<file path="config.mk">
export PLATFORM = ihp-sg13g2
export DESIGN_NAME = carrier_sequencer
export DESIGN_NICKNAME = d
export VERILOG_FILES = /design/src/rtl/carrier_sequencer.sv
export SDC_FILE = /design/constraint.sdc
export NUM_CORES = 1
export LEC_CHECK = 0
export BUFFER_PORTS_ARGS = -buffer_cell sg13g2_buf_2
export CAP_MARGIN = 20
export CORE_UTILIZATION = 48
export CTS_BUF_LIST = sg13g2_buf_4 sg13g2_buf_8
export DETAILED_ROUTE_END_ITERATION = 12
export HOLD_SLACK_MARGIN = 0.1
export PLACE_DENSITY = 0.68
export SYNTH_ARGS = -nofsm -noshare
export SYNTH_HDL_FRONTEND = slang
export SYNTH_SLANG_ARGS = --single-unit
</file>
<file path="constraint.sdc">
create_clock -name CLK -period 1.75 [get_ports CLK]
set_clock_uncertainty 0.05 [all_clocks]
set_input_delay 0.0875 -clock CLK [delete_from_list [all_inputs] [get_ports CLK]]
set_output_delay 0.0875 -clock CLK [all_outputs]
set_load 0.02 [all_outputs]
</file>
<file path="src/rtl/carrier_sequencer.sv">
// rtl/carrier_sequencer.sv - burst sequencer for the carrier modulator (preamble/data/guard), optional SEQ_PARITY_EN
module carrier_sequencer #(
    parameter int CLK_FREQ         = 100000000,
    parameter int SYMBOL_RATE      = 10000,
    parameter int PREAMBLE_SYMBOLS = 8,
    parameter int GUARD_SYMBOLS    = 2
) (
    input  logic       reset_trigger,
    input  logic       CLK,
    input  logic [7:0] in_data,
    input  logic       in_valid,
    output logic       in_ready,
    output logic       car_enable,
    output logic [1:0] car_select,
    output logic       symbol_strobe,
    output logic       busy
);

    localparam int P       = CLK_FREQ / SYMBOL_RATE;
    localparam int CNT_W   = $clog2(P);
    localparam int IDX_MAX = (PREAMBLE_SYMBOLS > GUARD_SYMBOLS)
                           ? ((PREAMBLE_SYMBOLS > 5) ? PREAMBLE_SYMBOLS : 5)
                           : ((GUARD_SYMBOLS > 5) ? GUARD_SYMBOLS : 5);
    localparam int IDX_W   = $clog2(IDX_MAX + 1);
`ifdef SEQ_PARITY_EN
    localparam int DATA_SYMS = 5;
`else
    localparam int DATA_SYMS = 4;
`endif

    localparam logic [CNT_W-1:0] CNT_LAST  = CNT_W'(P - 1);
    localparam logic [IDX_W-1:0] PRE_LAST  = IDX_W'(PREAMBLE_SYMBOLS - 1);
    localparam logic [IDX_W-1:0] GRD_LAST  = IDX_W'(GUARD_SYMBOLS - 1);
    localparam logic [IDX_W-1:0] DATA_LAST = IDX_W'(DATA_SYMS - 1);

    typedef enum logic [1:0] {IDLE, PREAMBLE, DATA, GUARD} state_t;

    state_t           state_q;
    logic [CNT_W-1:0] count_q;
    logic [IDX_W-1:0] idx_q;
    logic [7:0]       byte_q;
    logic             car_enable_q;
    logic [1:0]       car_select_q;

    logic             strobe;
    logic             accept;
    logic [IDX_W-1:0] idx_d;
    logic [1:0]       data_sel_d;

    // Dibit for data symbol i of a byte, MSB first; index 4 is the parity symbol when enabled.
    function automatic logic [1:0] data_symbol(input logic [7:0] b, input int i);
        logic [1:0] s;
        case (i)
            0:       s = b[7:6];
            1:       s = b[5:4];
            2:       s = b[3:2];
            3:       s = b[1:0];
`ifdef SEQ_PARITY_EN
            4:       s = {^b[7:4], ^b[3:0]};
`endif
            default: s = 2'b00;
        endcase
        return s;
    endfunction

    assign strobe     = (state_q != IDLE) && (count_q == CNT_LAST);
    // Back-to-back window: only the strobe cycle of the final data symbol of a byte.
    assign in_ready   = !reset_trigger &&
                        ((state_q == IDLE) ||
                         ((state_q == DATA) && (idx_q == DATA_LAST) && strobe));
    assign accept     = in_valid && in_ready;
    assign idx_d      = idx_q + 1'b1;
    assign data_sel_d = data_symbol(byte_q, int'(idx_d));

    // Sequencer FSM: symbol timer, symbol index, byte register and registered carrier controls.
    always_ff @(posedge CLK or posedge reset_trigger) begin
        if (reset_trigger) begin
            state_q      <= IDLE;
            count_q      <= '0;
            idx_q        <= '0;
            byte_q       <= '0;
            car_enable_q <= 1'b0;
            car_select_q <= 2'b00;
        end else if (state_q == IDLE) begin
            count_q <= '0;
            if (accept) begin
                byte_q       <= in_data;
                state_q      <= PREAMBLE;
                idx_q        <= '0;
                car_enable_q <= 1'b1;
                car_select_q <= 2'b00;
            end
        end else begin
            count_q <= strobe ? '0 : count_q + 1'b1;
            if (strobe) begin
                case (state_q)
                    PREAMBLE: begin
                        if (idx_q == PRE_LAST) begin
                            state_q      <= DATA;
                            idx_q        <= '0;
                            car_select_q <= byte_q[7:6];
                        end else begin
                            idx_q        <= idx_d;
                            car_select_q <= ~car_select_q;
                        end
                    end
                    DATA: begin
                        if (idx_q != DATA_LAST) begin
                            idx_q        <= idx_d;
                            car_select_q <= data_sel_d;
                        end else if (accept) begin
                            byte_q       <= in_data;
                            idx_q        <= '0;
                            car_select_q <= in_data[7:6];
                        end else begin
                            state_q      <= GUARD;
                            idx_q        <= '0;
                            car_enable_q <= 1'b0;
                            car_select_q <= 2'b00;
                        end
                    end
                    GUARD: begin
                        if (idx_q == GRD_LAST) begin
                            state_q <= IDLE;
                            idx_q   <= '0;
                        end else begin
                            idx_q <= idx_d;
                        end
                    end
                    default: state_q <= IDLE;
                endcase
            end
        end
    end

    assign car_enable    = car_enable_q;
    assign car_select    = car_select_q;
    assign symbol_strobe = strobe;
    assign busy          = (state_q != IDLE);

endmodule

</file>
# [Word level (Yosys, flattened, before mapping)]
# Cells that the tools add are included.
[op_classes] bitwise=1 n_lt_le_gt_ge=0 shifts=0 mul=0 muxes=36 addsub=2 eq_ne=18 n_reduce_logical=19 n_div=0
[op_table] cell="$mux 8" count=5
[op_table] cell="$mux 14" count=2
[op_table] cell="$mux 2" count=13
[op_table] cell="$mux 4" count=6
[op_table] cell="$add 14x1->14 const B" count=1
[op_table] cell="$eq 14x14->1 const B" count=1
[op_table] cell="$eq 4x2->1 const B" count=3
[op_table] cell="$pmux 4 s3" count=1
[op_table] cell="$ne 3x3->1 const B" count=3
[op_table] cell="$reduce_and 3->1" count=3
[op_table] cell="$eq 4x1->1 const B" count=2
[op_table] cell="$pmux 2 s4" count=1
[op_table] cell="$mux 1" count=6
[op_table] cell="$pmux 2 s3" count=1
[op_table] cell="$reduce_and 6->1" count=1
[op_table] cell="$reduce_bool 2->1" count=3
[op_table] cell="$logic_and 1x1->1" count=5
[op_table] cell="$reduce_and 5->1" count=1
[op_table] cell="$add 4x1->4 const B" count=1
[op_table] cell="$eq 2x2->1 const B" count=2
[op_table] cell="$eq 4x3->1 const B" count=1
[op_table] cell="$logic_not 4->1" count=1
[op_table] cell="$ne 2x2->1 const B" count=2
[op_table] cell="$ne 4x2->1 const B" count=1
[op_table] cell="other kinds (10)" count=10
[word_totals] word_cells=82 regBits=31 output_inout_bits=6 latchBits=0 n_memories=0 in_bits=11 mem_bits_ro=0 ram_bits=0

# [Depth between registers and ports, before layout]
# Gate-level depths: netlist of the first run.
[depth] depth_word=11 ltp_mapped=8 ltp_nobuf=6

# [Worst setup path after synthesis of the first run]
# No wires, ideal clock.
[synth_timing] kind="register -> register" startpoint="register count_q[4]" endpoint="register idx_q[2]" setup_ns=0.118 t_arrival_ns=1.150 required_ns=1.582 stages_incl_launch_ff=7 path_slack_ns=0.432 path_buffers=0 path_cell_list="dfrbpq_1 or4_1 or2_1 nor4_2 and2_1 nand3_1 mux2_1"
[synth_between] elab_chain_cells=8
[synth_rtl] item="start, declared" line_no="39" text="logic [CNT_W-1:0] count_q;"
[synth_rtl] item="start signal, assigned" line_no="94" text="count_q <= strobe ? '0 : count_q + 1'b1;"
[synth_rtl] item="$eq 14x14->1 (*)" line_no="66" text="assign strobe = (state_q != IDLE) && (count_q == CNT_LAST);"
[synth_rtl] item="$logic_and 1x1->1 (*)" line_no="66"
[synth_rtl] item="net symbol_strobe" line_no="15" text="output logic symbol_strobe,"
[synth_rtl] item="$logic_and 1x1->1" line_no="70" text="((state_q == DATA) && (idx_q == DATA_LAST) && strobe));"
[synth_rtl] item="$logic_or 1x1->1" line_no="69" text="((state_q == IDLE) ||"
[synth_rtl] item="$logic_and 1x1->1" line_no="68" text="assign in_ready = !reset_trigger &&"
[synth_rtl] item="$logic_and 1x1->1" line_no="71" text="assign accept = in_valid && in_ready;"
[synth_rtl] item="$ne 2x2->1 (no line)"
[synth_rtl] item="$reduce_and 3->1 (no line) (*)"
[synth_rtl] item="end signal, assigned" line_no="103" text="idx_q <= idx_d;"
[synth_rtl] item="end signal, assigned" line_no="109" text="idx_q <= idx_d;"
[synth_rtl] item="end signal, assigned" line_no="127" text="idx_q <= idx_d;"
[synth_rtl] item="end, declared" line_no="40" text="logic [IDX_W-1:0] idx_q;"
# The timed path passes the listed nets; every way through them passes the cells marked *.
# A chain may end at the register's enable or synchronous reset.

# [Worst setup path after layout of the first run]
[layout_timing] startpoint="register count_q[0]" endpoint="register byte_q[0]"
[layout_between] elab_chain_cells=11
[layout_rtl] item="$eq 14x14->1 (*)" line_no="66"
[layout_rtl] item="$logic_and 1x1->1 (*)" line_no="66"
[layout_rtl] item="$logic_and 1x1->1" line_no="70"
[layout_rtl] item="$logic_or 1x1->1" line_no="69"
[layout_rtl] item="$logic_and 1x1->1" line_no="68"
[layout_rtl] item="$logic_and 1x1->1" line_no="71"
[layout_rtl] item="$mux 8 (5 in a row)"
[layout_rtl] item="end signal, assigned" line_no="87" text="byte_q <= in_data;"
[layout_rtl] item="end signal, assigned" line_no="112" text="byte_q <= in_data;"
[layout_rtl] item="end, declared" line_no="41" text="logic [7:0] byte_q;"
# Mark *: on every way between the ends. The rest lies on a longest branch, timed or not. The select of a mux whose other input is x is not followed.

==> results of run 1 <==
## per-layer routing
layer   share of wire  up-vias
Metal3           0.45       17
Metal1              -      716
Metal5         0.0014        -
Metal4          0.015        2
Metal2           0.53      589
## cells in the final DEF (no fill, tap or decap), drive strengths merged, types with 4 or more instances in the layout
cell         Yosys  final
dfrbpq          31     31
nor3             5      5
a21oi            7      7
xnor2            7      7
a21o             4      4
buf              8     36
mux2             9      9
and3             4      4
nor2            21     21
nor2b            4      4
nand3           12     12
o21ai            9      9
xor2             7      7
dlygate4sd3      0      9
nor4             4      4
nand2           20     20
inv              5      6
and2             8      8
## cells in the mapped netlist
cell	n	area, µm²
a21o_1	4	50.80
a21oi_1	7	63.50
a221oi_1	3	43.55
and2_1	8	72.58
and3_1	3	38.10
and3_2	1	12.70
and4_1	1	14.52
buf_1	3	21.77
buf_2	3	27.22
buf_8	2	47.17
dfrbpq_1	31	1519
inv_1	5	27.22
mux2_1	2	36.29
mux2_2	7	139.7
nand2_1	20	145.2
nand2b_1	3	27.22
nand3_1	12	108.9
nand3b_1	2	25.40
nand4_1	3	32.66
nor2_1	20	145.2
nor2_2	1	10.89
nor2b_1	4	36.29
nor3_1	4	36.29
nor3_2	1	16.33
nor4_1	3	32.66
nor4_2	1	21.77
o21ai_1	9	81.65
or2_1	1	9.072
or4_1	1	14.52
xnor2_1	7	101.6
xor2_1	7	101.6
## sequential cells by signal, indices dropped and copies added (netlist names)
signal	cells
car_enable	1
count_q	14
idx_q	4
car_select	2
state_q	2
byte_q	8
## stage by stage
| stage | instance area, µm² | total power, mW | std cells | utilization | hold WS (ps) |
|---|---|---|---|---|---|
| 2_1_floorplan | 3061 | 1.384 | 179 | - | 133.1 |
| 3_3_place_gp | 3192 | 1.429 | 198 | 0.5330 | 217.3 |
| 3_5_place_dp | 3192 | 1.439 | 198 | 0.5330 | 221.4 |
| 4_1_cts | 3475 | 1.811 | 217 | 0.5803 | 194.6 |
| 5_1_grt | 3475 | 1.874 | 217 | 0.5803 | 206.8 |
| 6_report | 3475 | 1.799 | 217 | 0.5803 | 201.2 |
## cell type report
| class | instances | area share |
|---|---|---|
| multi-input cells | 135 | 0.4084 |
| repair buffers | 36 | 0.1076 |
| clock buffers | 9 | 0.03760 |
| clock inverters | 1 | 0.001567 |
| flip-flops and latches | 31 | 0.4371 |
| inverters | 5 | 0.007833 |
## worst max-delay path, cell delays in order, from the launching register on
cell,delay (ps)
dfrbpq_1,230
nand4_1,270
nor2_2,130
a21o_1,210
and3_2,200
buf_2,150
mux2_2,200
## timing repair
action                    4_1_cts  5_1_grt
gates resized for setup         0        0
hold endpoints to repair       11        0
hold buffers                    9        0
## worst max-delay path by stage
stage	slack [ps]	start	cells past startpoint	end
after global routing	100	count_q[0]$_DFF_PP0_	6	byte_q[0]$_DFFE_PP0P_
after CTS	200	count_q[0]$_DFF_PP0_	6	byte_q[0]$_DFFE_PP0P_
after floorplan	430	count_q[4]$_DFF_PP0_	6	idx_q[2]$_DFFE_PP0P_
after global placement	290	count_q[0]$_DFF_PP0_	6	byte_q[2]$_DFFE_PP0P_
after detailed placement	210	count_q[0]$_DFF_PP0_	6	byte_q[0]$_DFFE_PP0P_
final	200	count_q[0]$_DFF_PP0_	6	byte_q[0]$_DFFE_PP0P_
## logic make-up after synthesis
family / after synthesis
compound gates: 23
xor+xnor: 14
buf+inv: 13
flops: 31
mux: 9
simple gates: 89
## power breakdown
part / switching, mW / internal, mW
Combinational: 0.111 / 0.131
Sequential: 0.0630 / 1.14
Clock: 0.164 / 0.189
==> results by group, run 1 <==
Pwr
  • Pleak: 175.9 nW
  • VDD IR max: 4.695 mV
  • PwrDens: 517.8 mW/mm²

Worst setup path
  • Capturing point of the worst reg2reg path: byte_q[0]$_DFFE_PP0P_
  • Worst Setup Path Type: register to register
  • R2R depth: 6
  • CP Max Fanout: 8
  • Worst Setup End Kind: register
  • Critical Path RT: 1800 ps
  • Critical Path Start Type: register
  • Flop2flop setup slack: 200 ps
  • Reg2Reg Launch Point: count_q[0]$_DFF_PP0_
  • Worst EP arrival: 1600 ps

GRT
  • Initial antenna violation count: 0
  • Routing usage on Metal3: 0.09618
  • First-pass GRT wire length: 8092 µm
  • Vias in the first global route: 1398
  • Total grt overflow: 0
  • GRT Total Usage: 0.05788
  • Top Usage Layer GRT: Metal2
  • GRT Metal4 Usage: 0.001099
  • Largest net degree at the start of global routing: 9
  • GR Util Metal2: 0.1392

Clock tree
  • Clk buf depth: 2
  • Clock latency on the worst-skew pair: 220 ps
  • CTS root buf: buf_4
  • Clk sink count: 31
  • Clock H-tree levels: 3
  • Cts bufs inserted: 9
  • Setup bufs post-CTS: 0
  • CTS tree: built
  • Clock transition at path regs: 40 ps

Die
  • Die Span Y: 114.9 µm
  • Die area: 0.01319 mm²
  • Taps Inserted: 0
  • Core footprint: 0.005988 mm²
  • I/O pins: 17
  • Number of cell rows: 20
  • Initial core utilization: 0.5112
  • Horizontal die dimension: 114.9 µm

Routing
  • Final WL: 4989 µm
  • DRT Pass-1 Iters: 4
  • Metal3 WL: 2252 µm
  • Drt initial violations: 33
  • Metal4 WL: 76 µm
  • DR WL/cell: 22.99 µm
  • Residual DRC: 0
  • Number of routed nets with antenna violations: 0
  • Wire length on Metal2: 2652 µm
  • Vias per inst: 6.101
  • Vias: 1324

Synthesis
  • Synthesized area: 0.003061 mm²
  • Distinct cell type count after synthesis: 31
  • Synthesized instance count: 179
  • Largest family of logic cells by synthesized area: simple AND/OR/NAND/NOR gates
  • Mux share of post-synthesis cell area: 0.05750
  • Synthesized Nets: 190
  • Mean post-synth cell area: 17.10 µm²
  • Ys Warns: 1
  • Synthesized flop and latch total: 31
  • Simple-gate share of the synthesized area: 0.2614
  • Part of the Yosys area used for sequential elements: 0.4961
  • Compound-gate portion of the synthesized area: 0.07825
  • XOR/XNOR share of the synthesized area: 0.06639

Timing
  • Minimum clock period: 1549 ps
  • Max-fanout violation count: 0
  • Final hold vios: 0
  • Setup violators final: 0
  • RSZ-0062 raised after global routing: false
  • Post-Route Setup TNS: 0 ps
  • Final period util: 0.8852
  • Final Worst Setup Slack: 200.9 ps
  • Slew @ Worst Pin: 261.0 ps
  • Slew HR: 0.8959
  • Peak Freq: 645.6 MHz
  • Fin. max-slew vios: 0

Final layout
  • Diode count: 0
  • Area growth from synthesis to layout: 13.52%
  • Area occupied by registers: 0.001519 mm²
  • Layout cell share with drive strength beyond 1: 0.1705
  • Final #Nets: 229
  • Fillers: 317
  • Multi-input gate area: 0.001419 mm²

Place
  • IO buf count: 16
  • DP HPWL: 3779 µm
  • Routability cong.: 0.4755
  • Post-place setup slack: 206.2 ps

Worst hold path
  • Hold path cells: 4
  • Worst min-delay path startpoint: in_valid
  • Hold-critical path endpoint: car_enable$_DFFE_PP0P_
  • Worst min path class: input port to register

Flow run
  • Max Cap Viol: 0

Outcome
  • Status: finished clean
No activity file was read; power rests on OpenSTA's default activity.
==> inputs of run 2 (changes only) <==
--- a/config.mk
+++ b/config.mk
@@ -12,6 +12,7 @@
 export DETAILED_ROUTE_END_ITERATION = 12
 export HOLD_SLACK_MARGIN = 0.1
 export PLACE_DENSITY = 0.68
+export RECOVER_POWER = 25
 export SYNTH_ARGS = -nofsm -noshare
 export SYNTH_HDL_FRONTEND = slang
 export SYNTH_SLANG_ARGS = --single-unit
==> results by group, run 2 (same netlist as run 1, synthesis figures left out) <==
Routing
  • Residual DRC: 0 (unchanged)
  • Metal3 WL: 2267 µm (+0.67%)
  • Wire length on Metal2: 2610 µm (-1.6%)
  • Vias per inst: 6.041 (-0.98%)
  • Vias: 1311 (-0.98%)
  • Drt initial violations: 63 (+91%)
  • DR WL/cell: 22.96 µm (-0.14%)
  • Final WL: 4982 µm (-0.14%)
  • Metal4 WL: 104 µm (+37%)
  • Number of routed nets with antenna violations: 0 (unchanged)
  • DRT Pass-1 Iters: 4 (unchanged)

Timing
  • Final Worst Setup Slack: 196.9 ps (-4.077 ps)
  • Fin. max-slew vios: 0 (unchanged)
  • Final period util: 0.8875 (+0.002330)
  • RSZ-0062 raised after global routing: false
  • Max-fanout violation count: 0 (unchanged)
  • Slew HR: 0.8956 (about the same)
  • Peak Freq: 643.9 MHz (-0.26%)
  • Post-Route Setup TNS: 0 ps (unchanged)
  • Slew @ Worst Pin: 261.7 ps (+0.7303 ps)
  • Final hold vios: 0 (unchanged)
  • Minimum clock period: 1553 ps (+4.077 ps)
  • Hold slack: 204.0 ps (+2.841 ps)
  • Setup violators final: 0 (unchanged)

Final layout
  • Layout cell share with drive strength beyond 1: 0.1521 (-0.01843)
  • Area growth from synthesis to layout: 13.28%
  • Commonest cells after routing, fill and taps aside: 31 x dfrbpq_1, 20 x nor2_1, 20 x nand2_1
  • Commonest non-fill, non-tap cell in the layout: dfrbpq_1
  • Final #Nets: 229 (unchanged)
  • Max reg flops: 14 (unchanged)
  • Biggest regs: count_q x14, byte_q x8, idx_q x4
  • Diode count: 0 (unchanged)
  • Final non-filler cell total: 217 (unchanged)
  • Reg with most FFs: count_q

Place
  • Placed cell count: 198 (unchanged)
  • DP HPWL: 3779 µm (unchanged)
  • Post-place setup slack: 206.2 ps (unchanged)
  • Routability cong.: 0.4755 (unchanged)
  • IO buf count: 16 (unchanged)

GRT
  • First-pass GRT wire length: 8092 µm (unchanged)
  • Total grt overflow: 0 (unchanged)
  • Largest net degree at the start of global routing: 9 (unchanged)
  • GRT Total Usage: 0.05788 (unchanged)
  • Vias in the first global route: 1398 (unchanged)
  • Initial antenna violation count: 0 (unchanged)

Worst setup path
  • Critical Path Start Type: register
  • Worst Setup Path Type: register to register
  • Flop2flop setup slack: 200 ps (about the same)
  • CP max stage cell: nand4_1
  • Capturing point of the worst reg2reg path: byte_q[0]$_DFFE_PP0P_
  • Crit-path max cell delay: 270 ps (about the same)
  • Worst EP arrival: 1610 ps (about the same)
  • R2R depth: 6 (unchanged)
  • Reg2Reg Launch Point: count_q[0]$_DFF_PP0_
  • Worst Setup End Kind: register
  • Critical path, cell by cell: nand4_1 -> nor2_2 -> a21o_1 -> and3_2 -> buf_2 -> mux2_2
  • Critical Path RT: 1800 ps (about the same)
  • CP Max Fanout: 8 (unchanged)

Pwr
  • PwrDens: 518.1 mW/mm² (about the same)
  • Pleak: 176.0 nW (about the same)
  • VDD IR max: 5.444 mV (+16%)

Worst hold path
  • Worst min-delay path startpoint: in_valid
  • Hold-critical path endpoint: car_enable$_DFFE_PP0P_
  • Hold path cells: 4 (unchanged)
  • Worst min path class: input port to register

Clock tree
  • Clock latency on the worst-skew pair: 220 ps (about the same)
  • Post-CTS Hold Fix Bufs: 9 (unchanged)
  • CTS tree: built
  • Clk sink count: 31 (unchanged)
  • Setup bufs post-CTS: 0 (unchanged)
  • Clock H-tree levels: 3 (unchanged)
  • Cts bufs inserted: 9 (unchanged)
  • CTS root buf: buf_4
  • Clk buf depth: 2 (unchanged)
  • Post-CTS Resized: 0 (unchanged)
  • Clock transition at path regs: 40 ps (about the same)

Outcome
  • Status: finished clean

Die
  • Taps Inserted: 0 (unchanged)
  • Core footprint: 0.005988 mm² (unchanged)
  • Number of cell rows: 20 (unchanged)
  • Die Span Y: 114.9 µm (unchanged)
  • I/O pins: 17 (unchanged)
  • Horizontal die dimension: 114.9 µm (unchanged)
  • Initial core utilization: 0.5112 (unchanged)
  • Die area: 0.01319 mm² (unchanged)

Flow run
  • Max Cap Viol: 0 (unchanged)
[run 2: power by group]
part	total (mW)	switching (mW)	internal, mW
clock network	0.352	0.163	0.189
registers	1.20	0.0623	1.14
logic	0.242	0.111	0.131
total	1.80	0.336	1.46
[run 2: stage by stage]
step | total power, mW | utilization | instance area [µm²]
floorplan | 1.384 | - | 3061
global placement | 1.429 | 0.5330 | 3192
detailed placement | 1.439 | 0.5330 | 3192
CTS | 1.811 | 0.5803 | 3475
global route | 1.874 | 0.5791 | 3467
finish | 1.796 | 0.5791 | 3467
[run 2: area by class of cell]
| class | instances | area, µm² |
|---|---|---|
| fillers | 319 | 2520 |
| flip-flops and latches | 31 | 1519 |
| multi-input cells | 135 | 1419 |
| repair buffers | 36 | 366.5 |
| clock buffers | 9 | 130.6 |
| inverters | 5 | 27.22 |
| clock inverters | 1 | 5.443 |
[run 2: worst max-delay path by stage]
| stage | start | end | cells after the start |
|---|---|---|---|
| 2_1_floorplan | count_q[4]$_DFF_PP0_ | idx_q[2]$_DFFE_PP0P_ | 6 |
| 3_3_place_gp | count_q[0]$_DFF_PP0_ | byte_q[2]$_DFFE_PP0P_ | 6 |
| 3_5_place_dp | count_q[0]$_DFF_PP0_ | byte_q[0]$_DFFE_PP0P_ | 6 |
| 4_1_cts | count_q[0]$_DFF_PP0_ | byte_q[0]$_DFFE_PP0P_ | 6 |
| 5_1_grt | count_q[0]$_DFF_PP0_ | byte_q[0]$_DFFE_PP0P_ | 6 |
| 6_report | count_q[0]$_DFF_PP0_ | byte_q[0]$_DFFE_PP0P_ | 6 |
[run 2: per-layer routing]
| layer | part of all wire | GRT usage | vias up |
|---|---|---|---|
| Metal1 | - | - | 715 |
| Metal4 | 0.021 | 0.001099 | 0 |
| Metal3 | 0.46 | 0.09618 | 18 |
| Metal2 | 0.52 | 0.1392 | 578 |
| Metal5 | 0 | 0 | - |
[run 2: worst max-delay path: cells and delay by family, from the launching register on]
kind / cells / cell delay (ps)
muxes: 1 / 200
buffers and inverters: 1 / 150
AOI/OAI and AO/OA: 1 / 210
and+or+nand+nor: 3 / 600
DFF: 1 / 230
